$ cat src/rtl/fft_third_stage.sv
// Last radix-2 stage of the 8-point FFT: twiddles the odd 4-point DFT, runs the
// butterflies with a rounded 1/2 scale and streams X0..X7 over valid/ready.
module fft_third_stage #(
    parameter int WIDTH     = 16,
    parameter int COEF_FRAC = 14,
    parameter int COEF      = 11585
) (
    input  logic             clk,
    input  logic             rst_n,
    input  logic             in_valid,
    output logic             in_ready,
    input  logic [WIDTH-1:0] x_in_0_real,
    input  logic [WIDTH-1:0] x_in_0_imag,
    input  logic [WIDTH-1:0] x_in_1_real,
    input  logic [WIDTH-1:0] x_in_1_imag,
    input  logic [WIDTH-1:0] x_in_2_real,
    input  logic [WIDTH-1:0] x_in_2_imag,
    input  logic [WIDTH-1:0] x_in_3_real,
    input  logic [WIDTH-1:0] x_in_3_imag,
    input  logic [WIDTH-1:0] x_in_4_real,
    input  logic [WIDTH-1:0] x_in_4_imag,
    input  logic [WIDTH-1:0] x_in_5_real,
    input  logic [WIDTH-1:0] x_in_5_imag,
    input  logic [WIDTH-1:0] x_in_6_real,
    input  logic [WIDTH-1:0] x_in_6_imag,
    input  logic [WIDTH-1:0] x_in_7_real,
    input  logic [WIDTH-1:0] x_in_7_imag,
    output logic             out_valid,
    input  logic             out_ready,
    output logic [WIDTH-1:0] out_real,
    output logic [WIDTH-1:0] out_imag,
    output logic [2:0]       out_index,
    output logic             out_last,
    output logic             out_sat
);
    localparam int PW = WIDTH + COEF_FRAC + 3;
    localparam logic signed [PW-1:0]      COEF_S = PW'(COEF);
    localparam logic signed [PW-1:0]      BIAS   = PW'(2 ** (COEF_FRAC - 1));
    localparam logic signed [WIDTH+1:0]   ONE    = (WIDTH+2)'(1);
    localparam logic signed [WIDTH+1:0]   MAXV   = (WIDTH+2)'(2 ** (WIDTH - 1) - 1);
    localparam logic signed [WIDTH+1:0]   MINV   = -(WIDTH+2)'(2 ** (WIDTH - 1));

    typedef enum logic [1:0] {IDLE, MUL, BFLY, OUT} state_t;
    state_t state_q, state_d;

    logic [WIDTH-1:0]        x_re [8];
    logic [WIDTH-1:0]        x_im [8];
    logic [WIDTH-1:0]        cap_re_q [8], cap_re_d [8];
    logic [WIDTH-1:0]        cap_im_q [8], cap_im_d [8];
    logic signed [WIDTH:0]   t_re_q [4], t_re_d [4];
    logic signed [WIDTH:0]   t_im_q [4], t_im_d [4];
    logic [WIDTH-1:0]        bin_re_q [8], bin_re_d [8];
    logic [WIDTH-1:0]        bin_im_q [8], bin_im_d [8];
    logic                    sat_q [8], sat_d [8];
    logic [2:0]              idx_q, idx_d;
    logic signed [WIDTH:0]   tw_re [4];
    logic signed [WIDTH:0]   tw_im [4];
    logic [WIDTH-1:0]        bf_re [8];
    logic [WIDTH-1:0]        bf_im [8];
    logic                    bf_sat [8];

    assign x_re = '{x_in_0_real, x_in_1_real, x_in_2_real, x_in_3_real,
                    x_in_4_real, x_in_5_real, x_in_6_real, x_in_7_real};
    assign x_im = '{x_in_0_imag, x_in_1_imag, x_in_2_imag, x_in_3_imag,
                    x_in_4_imag, x_in_5_imag, x_in_6_imag, x_in_7_imag};

    // s * (1/sqrt2), rounded half-up in the fixed-point domain
    function automatic logic signed [WIDTH:0] rnd(input logic signed [WIDTH:0] s);
        logic signed [PW-1:0] p;
        p = {{(PW-WIDTH-1){s[WIDTH]}}, s};
        p = (p * COEF_S + BIAS) >>> COEF_FRAC;
        return p[WIDTH:0];
    endfunction

    // Returns {saturated, value} for the rounded half of a butterfly sum
    function automatic logic [WIDTH:0] sat_half(input logic signed [WIDTH+1:0] u);
        logic signed [WIDTH+1:0] v;
        v = (u + ONE) >>> 1;
        if (v > MAXV)
            return {1'b1, MAXV[WIDTH-1:0]};
        else if (v < MINV)
            return {1'b1, MINV[WIDTH-1:0]};
        else
            return {1'b0, v[WIDTH-1:0]};
    endfunction

    genvar gi;
    generate
        for (gi = 0; gi < 4; gi++) begin : g_k
            logic signed [WIDTH:0]   a_re, a_im, b_re, b_im, sum_bb, dif_bb;
            logic signed [WIDTH+1:0] up_re, up_im, um_re, um_im;
            logic [WIDTH:0]          sp_re, sp_im, sm_re, sm_im;

            assign a_re   = {cap_re_q[gi][WIDTH-1], cap_re_q[gi]};
            assign a_im   = {cap_im_q[gi][WIDTH-1], cap_im_q[gi]};
            assign b_re   = {cap_re_q[gi+4][WIDTH-1], cap_re_q[gi+4]};
            assign b_im   = {cap_im_q[gi+4][WIDTH-1], cap_im_q[gi+4]};
            assign sum_bb = b_re + b_im;
            assign dif_bb = b_im - b_re;

            if (gi == 0) begin : g_w0
                assign tw_re[gi] = b_re;
                assign tw_im[gi] = b_im;
            end else if (gi == 1) begin : g_w1
                assign tw_re[gi] = rnd(sum_bb);
                assign tw_im[gi] = rnd(dif_bb);
            end else if (gi == 2) begin : g_w2
                assign tw_re[gi] = b_im;
                assign tw_im[gi] = -b_re;
            end else begin : g_w3
                assign tw_re[gi] = rnd(dif_bb);
                assign tw_im[gi] = -rnd(sum_bb);
            end

            assign up_re = {a_re[WIDTH], a_re} + {t_re_q[gi][WIDTH], t_re_q[gi]};
            assign up_im = {a_im[WIDTH], a_im} + {t_im_q[gi][WIDTH], t_im_q[gi]};
            assign um_re = {a_re[WIDTH], a_re} - {t_re_q[gi][WIDTH], t_re_q[gi]};
            assign um_im = {a_im[WIDTH], a_im} - {t_im_q[gi][WIDTH], t_im_q[gi]};
            assign sp_re = sat_half(up_re);
            assign sp_im = sat_half(up_im);
            assign sm_re = sat_half(um_re);
            assign sm_im = sat_half(um_im);

            assign bf_re[gi]    = sp_re[WIDTH-1:0];
            assign bf_im[gi]    = sp_im[WIDTH-1:0];
            assign bf_sat[gi]   = sp_re[WIDTH] | sp_im[WIDTH];
            assign bf_re[gi+4]  = sm_re[WIDTH-1:0];
            assign bf_im[gi+4]  = sm_im[WIDTH-1:0];
            assign bf_sat[gi+4] = sm_re[WIDTH] | sm_im[WIDTH];
        end
    endgenerate

    always_ff @(posedge clk or negedge rst_n) begin
        if (!rst_n)
            state_q <= IDLE;
        else
            state_q <= state_d;
    end

    always_comb begin
        state_d = state_q;
        case (state_q)
            IDLE:    if (in_valid) state_d = MUL;
            MUL:     state_d = BFLY;
            BFLY:    state_d = OUT;
            OUT:     if (out_ready && idx_q == 3'd7) state_d = IDLE;
            default: state_d = IDLE;
        endcase
    end

    always_comb begin
        in_ready  = (state_q == IDLE);
        out_valid = (state_q == OUT);
        out_last  = (state_q == OUT) && (idx_q == 3'd7);
    end

    always_comb begin
        cap_re_d = cap_re_q;
        cap_im_d = cap_im_q;
        t_re_d   = t_re_q;
        t_im_d   = t_im_q;
        bin_re_d = bin_re_q;
        bin_im_d = bin_im_q;
        sat_d    = sat_q;
        idx_d    = idx_q;
        if (state_q == IDLE && in_valid) begin
            cap_re_d = x_re;
            cap_im_d = x_im;
        end
        if (state_q == MUL) begin
            t_re_d = tw_re;
            t_im_d = tw_im;
        end
        if (state_q == BFLY) begin
            bin_re_d = bf_re;
            bin_im_d = bf_im;
            sat_d    = bf_sat;
        end
        // Index wraps 7 -> 0, so the next frame starts at bin 0
        if (state_q == OUT && out_ready)
            idx_d = idx_q + 3'd1;
    end

    always_ff @(posedge clk or negedge rst_n) begin
        if (!rst_n) begin
            for (int i = 0; i < 8; i++) begin
                cap_re_q[i] <= '0;
                cap_im_q[i] <= '0;
                bin_re_q[i] <= '0;
                bin_im_q[i] <= '0;
                sat_q[i]    <= 1'b0;
            end
            for (int i = 0; i < 4; i++) begin
                t_re_q[i] <= '0;
                t_im_q[i] <= '0;
            end
            idx_q <= 3'd0;
        end else begin
            cap_re_q <= cap_re_d;
            cap_im_q <= cap_im_d;
            t_re_q   <= t_re_d;
            t_im_q   <= t_im_d;
            bin_re_q <= bin_re_d;
            bin_im_q <= bin_im_d;
            sat_q    <= sat_d;
            idx_q    <= idx_d;
        end
    end

    assign out_real  = bin_re_q[idx_q];
    assign out_imag  = bin_im_q[idx_q];
    assign out_sat   = sat_q[idx_q];
    assign out_index = idx_q;
endmodule
$ cat config.mk
export PLATFORM = ihp-sg13g2
export DESIGN_NAME = fft_third_stage
export DESIGN_NICKNAME = d
export VERILOG_FILES = /design/src/rtl/fft_third_stage.sv
export SDC_FILE = /design/constraint.sdc
export NUM_CORES = 2
export LEC_CHECK = 0
export ABC_AREA = 1
export BUFFER_PORTS_ARGS = -buffer_cell sg13g2_buf_2
export CAP_MARGIN = 20
export CORE_ASPECT_RATIO = 1.1
export CORE_UTILIZATION = 54
export CTS_BUF_LIST = sg13g2_buf_8
export DETAILED_ROUTE_END_ITERATION = 7
export PLACE_DENSITY = 0.8
export SLEW_MARGIN = 20
export SYNTH_ARGS = -nofsm -noshare
export SYNTH_HDL_FRONTEND = slang
export SYNTH_SLANG_ARGS = --single-unit
$ cat constraint.sdc
create_clock -name clk -period 4.8 [get_ports clk]
set_input_delay 0.96 -clock clk [delete_from_list [all_inputs] [get_ports clk]]
set_output_delay 0.96 -clock clk [all_outputs]
set_load 0.02 [all_outputs]
# After elaboration in Yosys (flattened, before gate mapping)
# Cells that the tools add are included.
word_totals:
  reg_bits: 658
  inputBits: 260
  output_inout_bits: 39
  elab_cells: 195
classes:
  add_sub_neg: 43
  multipliers: 4
  n_lt_le_gt_ge: 33
  n_eq_ne: 6
  mux: 44
  n_bitwise: 9
  reduce_logical: 6
op_table:
  columns: ["operator", "n"]
  rows:
  - ["$mux 17", 32]
  - ["$gt 17x16->1 const B", 16]
  - ["$lt 17x16->1 const B", 16]
  - ["$add 18x2->18 const B", 10]
  - ["$add 31x15->31 const B", 4]
  - ["$mul 17x15->31 const B", 4]
  - ["$add 17x2->18 const B", 6]
  - ["$bmux 16 s3", 2]
  - ["$add 16x17->18", 5]
  - ["$sub 16x17->18", 5]
  - ["$add 16x16->17", 5]
  - ["$sub 16x16->17", 5]
  - ["$mux 16", 4]
  - ["$neg 16->17", 1]
  - ["$neg 17->17", 1]
  - ["$or 1x1->1", 8]
  - ["$pmux 2 s4", 1]
  - ["$eq 2x2->1 const B", 2]
  - ["$ge 4x4->1 const B", 1]
  - ["$logic_and 1x1->1", 4]
  - ["$mux 2", 2]
  - ["$not 3->4", 1]
  - ["$add 3x1->3 const B", 1]
  - ["$bmux 1 s3", 1]
  - ["other kinds (7)", 8]

# Logic depth before layout (Yosys ltp)
depth:
  ltp_word: 6
  ltp_mapped: 64
  mapped_depth_nobuf: 60

# Worst setup path before layout
# No wires, ideal clock.
synth_timing:
  path_type: "reg-to-reg"
  from: "register cap_im_q[1] (netlist bit)"
  to: "register t_im_q[15] (netlist bit)"
  setup_time_ns: 0.119
  arrival_ns: 4.093
  required_time_ns: 4.681
  path_slack_ns: 0.588
  stages_incl_launch_ff: 56
  path_buffers: 11
  synth_period_minus_slack_ns: 4.212
  path_cell_list: "dfrbpq_1 -> buf_16 -> xor2_1 -> nand2_2 -> o21ai_1 -> nand2_2 -> nand2_2 -> nand2_2 -> nand2_2 -> nand3_1 -> buf_4 -> nand2_2 -> nand2_2 -> nand3_1 -> nand3_1 -> nand2b_2 -> nand2_2 -> o21ai_1 -> (+20 left out) -> nand2b_1 -> buf_4 -> nand3_1 -> buf_2 -> nand2_2 -> nor2_1 -> nand2_1 -> nand3_1 -> nand2_2 -> nor2_2 -> nand2_2 -> nor2_2 -> nand3_1 -> buf_4 -> nor3_2 -> nand3_1 -> nand3_1 -> nand2_2"
synth_between:
  elab_chain_cells: 4
synth_rtl:
  columns: ["element", "line_no", "text"]
  rows:
  - ["start: declaration", "49", "logic [WIDTH-1:0] cap_im_q [8], cap_im_d [8];"]
  - ["start signal: assignment", "200", "cap_im_q <= cap_im_d;"]
  - ["$add 16x16->17", "98", "assign sum_bb = b_re + b_im;"]
  - ["$mul 17x15->31", "71", "p = (p * COEF_S + BIAS) >>> COEF_FRAC;"]
  - ["$add 31x15->31", "71", null]
  - ["$neg 17->17", "112", "assign tw_im[gi] = -rnd(sum_bb);"]
  - ["end signal: assignment", "202", "t_im_q <= t_im_d;"]
  - ["end: declaration", "51", "logic signed [WIDTH:0] t_im_q [4], t_im_d [4];"]
# Every way passes these cells.
# A chain may end at the register's enable or synchronous reset.

# Worst setup path after layout
layout_timing:
  from: "register cap_im_q[1] (netlist bit)"
  to: "register t_im_q[6] (netlist bit)"
# The elaborated chain is that of the path after synthesis.

==> flow_metrics.tcl <==
set metrics [dict create \
    use_metal2_pct 29.2 \
    gr-usage-metal3_pct 18.9 \
    grt_pass1_vias 52966 \
    wl_um 222000 \
    synth.most_common_cell "nand2_1" \
    maxSlewHeadroom_pct 82.9 \
    ys_warn_count 1 \
    grt_use_total_pct 11.9 \
    synth_mux_area_share_pct 1.79 \
    grt_max_degree 17 \
    slew_violations 0 \
    grt_pass1_wl_um 338000 \
    avgSynthCellArea_um2 12.0 \
    hold_viol_final 0 \
    status "finished with violations" \
    cts_inserted_buffers 100 \
    critPathCaptureType "flop" \
    die_area_um2 230000 \
    postLayoutSetupSlackWorst_ps 199 \
    antenna_found_initial 0 \
    globalplace.congestion 0.632 \
    dieWidth_um 458 \
    dpl-instance-area_um2 106000 \
    metal2Wirelength_um 113000 \
    hold_buffers 0 \
    setup-violations-final 0 \
    core_area_um2 195000 \
    drc 0 \
    synthTopCellsByCount "nand2_1, inv_1, nor2_1" \
    die_height_um 501 \
    cts_max_path_buffers 3 \
    clockRootBuffer "buf_8" \
    fin_area_um2 111000 \
    clkSinkCount 657 \
    initial_core_util_pct 54.6 \
    io_buffers 298 \
    min_from "bin_im_q[40]" \
    cts_tree "done" \
    busiest_layer "Metal2" \
    synth_xor_area_share_pct 12.3 \
    firstDrtPassIters 5 \
    viasPerCell 6.04 \
    synth-main-ff-cell "dfrbpq_1" \
    finalSetupTns_ps 0 \
    startpoint_type "flop" \
    cp.arrival_ps 4890 \
    synth_compound_area_share_pct 12.6 \
    startpoint "cap_im_q[1]" \
    worst_ep_required_time_ps 5090 \
    route.metal4.wl_um 13900 \
    hold_class "flop to flop" \
    synth.net_count 9125 \
    worst-path-max-fanout 4 \
    drive_gt1_share_pct 10.5 \
    synth_top_area_cell "dfrbpq_1" \
    failed_checks "max-fanout violations" \
    nWellTaps 0 \
    finalCriticalPeriod_ps 4600 \
    pre_cts_ws_ps 168 \
    grt.overflow.total 0 \
    cts_max_level 4 \
    fin_skew_ps 26.6 \
    criticalPathCategory "flop to flop" \
    num_rows 122 \
    yosysTopAreaCellShare_pct 30.2 \
    syn-cell-area_um2 107000 \
    metal4_usage_pct 0.618 \
    ios 299 \
    clkLatencyLatePin_ps 420 \
    fin_util_pct 57.0 \
    first_iter_violations 3738 \
    hpwl_um 184000 \
    ys_types 40 \
    routed-wl-metal3_um 95100 \
    synth_cells 8865 \
    final_nets 9583 \
    num_vias 56441 \
    cap_viol_max_count 0 \
    cpMaxStageDelayCell "dfrbpq_2" \
    crit_path_max_incr_delay_ps 200 \
    ys_seq_area_share_pct 30.2 \
    synth-simple-area-share_pct 31.0 \
    crit_path_frequent_cell "buf_1" \
    ant_nets 0 \
    grt_setup_unrepaired "yes" \
    max_freq_mhz 217 \
    synthTopCellsByArea "dfrbpq_1, nand2_1, xnor2_1" \
    finalCritPeriodShare_pct 95.9 \
    area_growth_pct 4.38 \
    synth-seq-cells 657 \
    synth_comb_area_leader "simple AND/OR/NAND/NOR gates" \
    fanout_violations 1 \
    wire_per_inst_um 23.8 \
    rr_startpoint "cap_im_q[1]" \
    antenna_cells 0 \
    clk_pin_slew_worst_paths_ps 30 \
    worst_pin_slew_ps 429 \
]
## repair_timing
| action | in CTS | in global routing |
|---|---|---|
| resized for setup | 0 | 119 |
| setup endpoints to repair | 0 | 31 |
| setup buffers | 0 | 223 |
## per-layer routing
layer	share of wire (%)	vias up
Metal5	0.040	-
Metal4	6.2	15
Metal3	43	1861
Metal2	51	25325
Metal1	-	29240
## metrics by stage
stage          cells  hold WS (ps)
2_1_floorplan   8865           268
5_1_grt         9337           309
6_report        9337           296
3_5_place_dp    8998           287
4_1_cts         9114           296
3_3_place_gp    8998           278
## critical path: cells and delay by family, from the launching register on
kind | cells | cell delay (ps)
compound gates | 2 | 130
xor+xnor | 4 | 530
buf+inv | 17 | 1380
flops | 1 | 200
simple gates | 29 | 2240
## final cells by class
| cell class | count | area (µm²) |
|---|---|---|
| multi-input combinational | 6376 | 61700 |
| sequential | 657 | 32200 |
| clock buffer | 113 | 2670 |
| clock inverter | 3 | 23.6 |
| timing repair buffer | 944 | 7640 |
| inverter | 1244 | 6950 |
| fill | 11093 | 83800 |
## final timing paths
kind	slack (ps)	endpoint	cells after the start
min in group asynchronous	1120	bin_re_q[87]	2
min	300	bin_im_q[40]	2
max reg2reg	200	t_im_q[6]	52
min reg2reg	300	bin_im_q[40]	2
max	200	t_im_q[6]	52
max in group asynchronous	2630	bin_im_q[35]	6
## state kept, by name, indices dropped and copies added (netlist names)
name	cells
cap_re_q	128
state_q	2
bin_im_q	128
t_re_q	66
sat_q	7
out_index	3
bin_re_q	128
t_im_q	67
cap_im_q	128
## logic make-up (layout without fill, tap and decap cells)
group                     count (synthesis)  count (layout)
muxes                                   105             105
xor gates and xnor gates                899             899
AOI/OAI and AO/OA                      1367            1367
DFF                                     657             657
and+or+nand+nor                        4005            4005
buffers and inverters                  1832            2304
## placed cells by master (no fill, tap or decap), types with 5 or more instances in the layout
cell | netlist | routed
nand2_1 | 1450 | 1388
inv_1 | 1194 | 1193
nor2_1 | 931 | 925
nand3_1 | 671 | 671
dfrbpq_1 | 657 | 652
a21oi_1 | 665 | 650
xnor2_1 | 627 | 627
buf_1 | 389 | 597
o21ai_1 | 342 | 342
nand2_2 | 272 | 334
buf_2 | 94 | 327
xor2_1 | 272 | 272
a22oi_1 | 241 | 241
nand2b_1 | 241 | 238
buf_8 | 47 | 118
mux2_1 | 104 | 104
nor2b_1 | 104 | 103
and2_1 | 89 | 87
nor3_1 | 65 | 64
nand3b_1 | 63 | 63
nor2_2 | 48 | 54
a221oi_1 | 48 | 48
a21o_1 | 47 | 47
a21oi_2 | 24 | 39
inv_2 | 35 | 38
or2_1 | 24 | 24
nand2b_2 | 19 | 22
nand4_1 | 18 | 18
buf_4 | 45 | 15
inv_4 | 11 | 12
dfrbpq_2 | 0 | 5
Power is left out: the tool's default activity adds up to more than one toggle a clock period on the data nets, which glitch-free logic cannot reach.
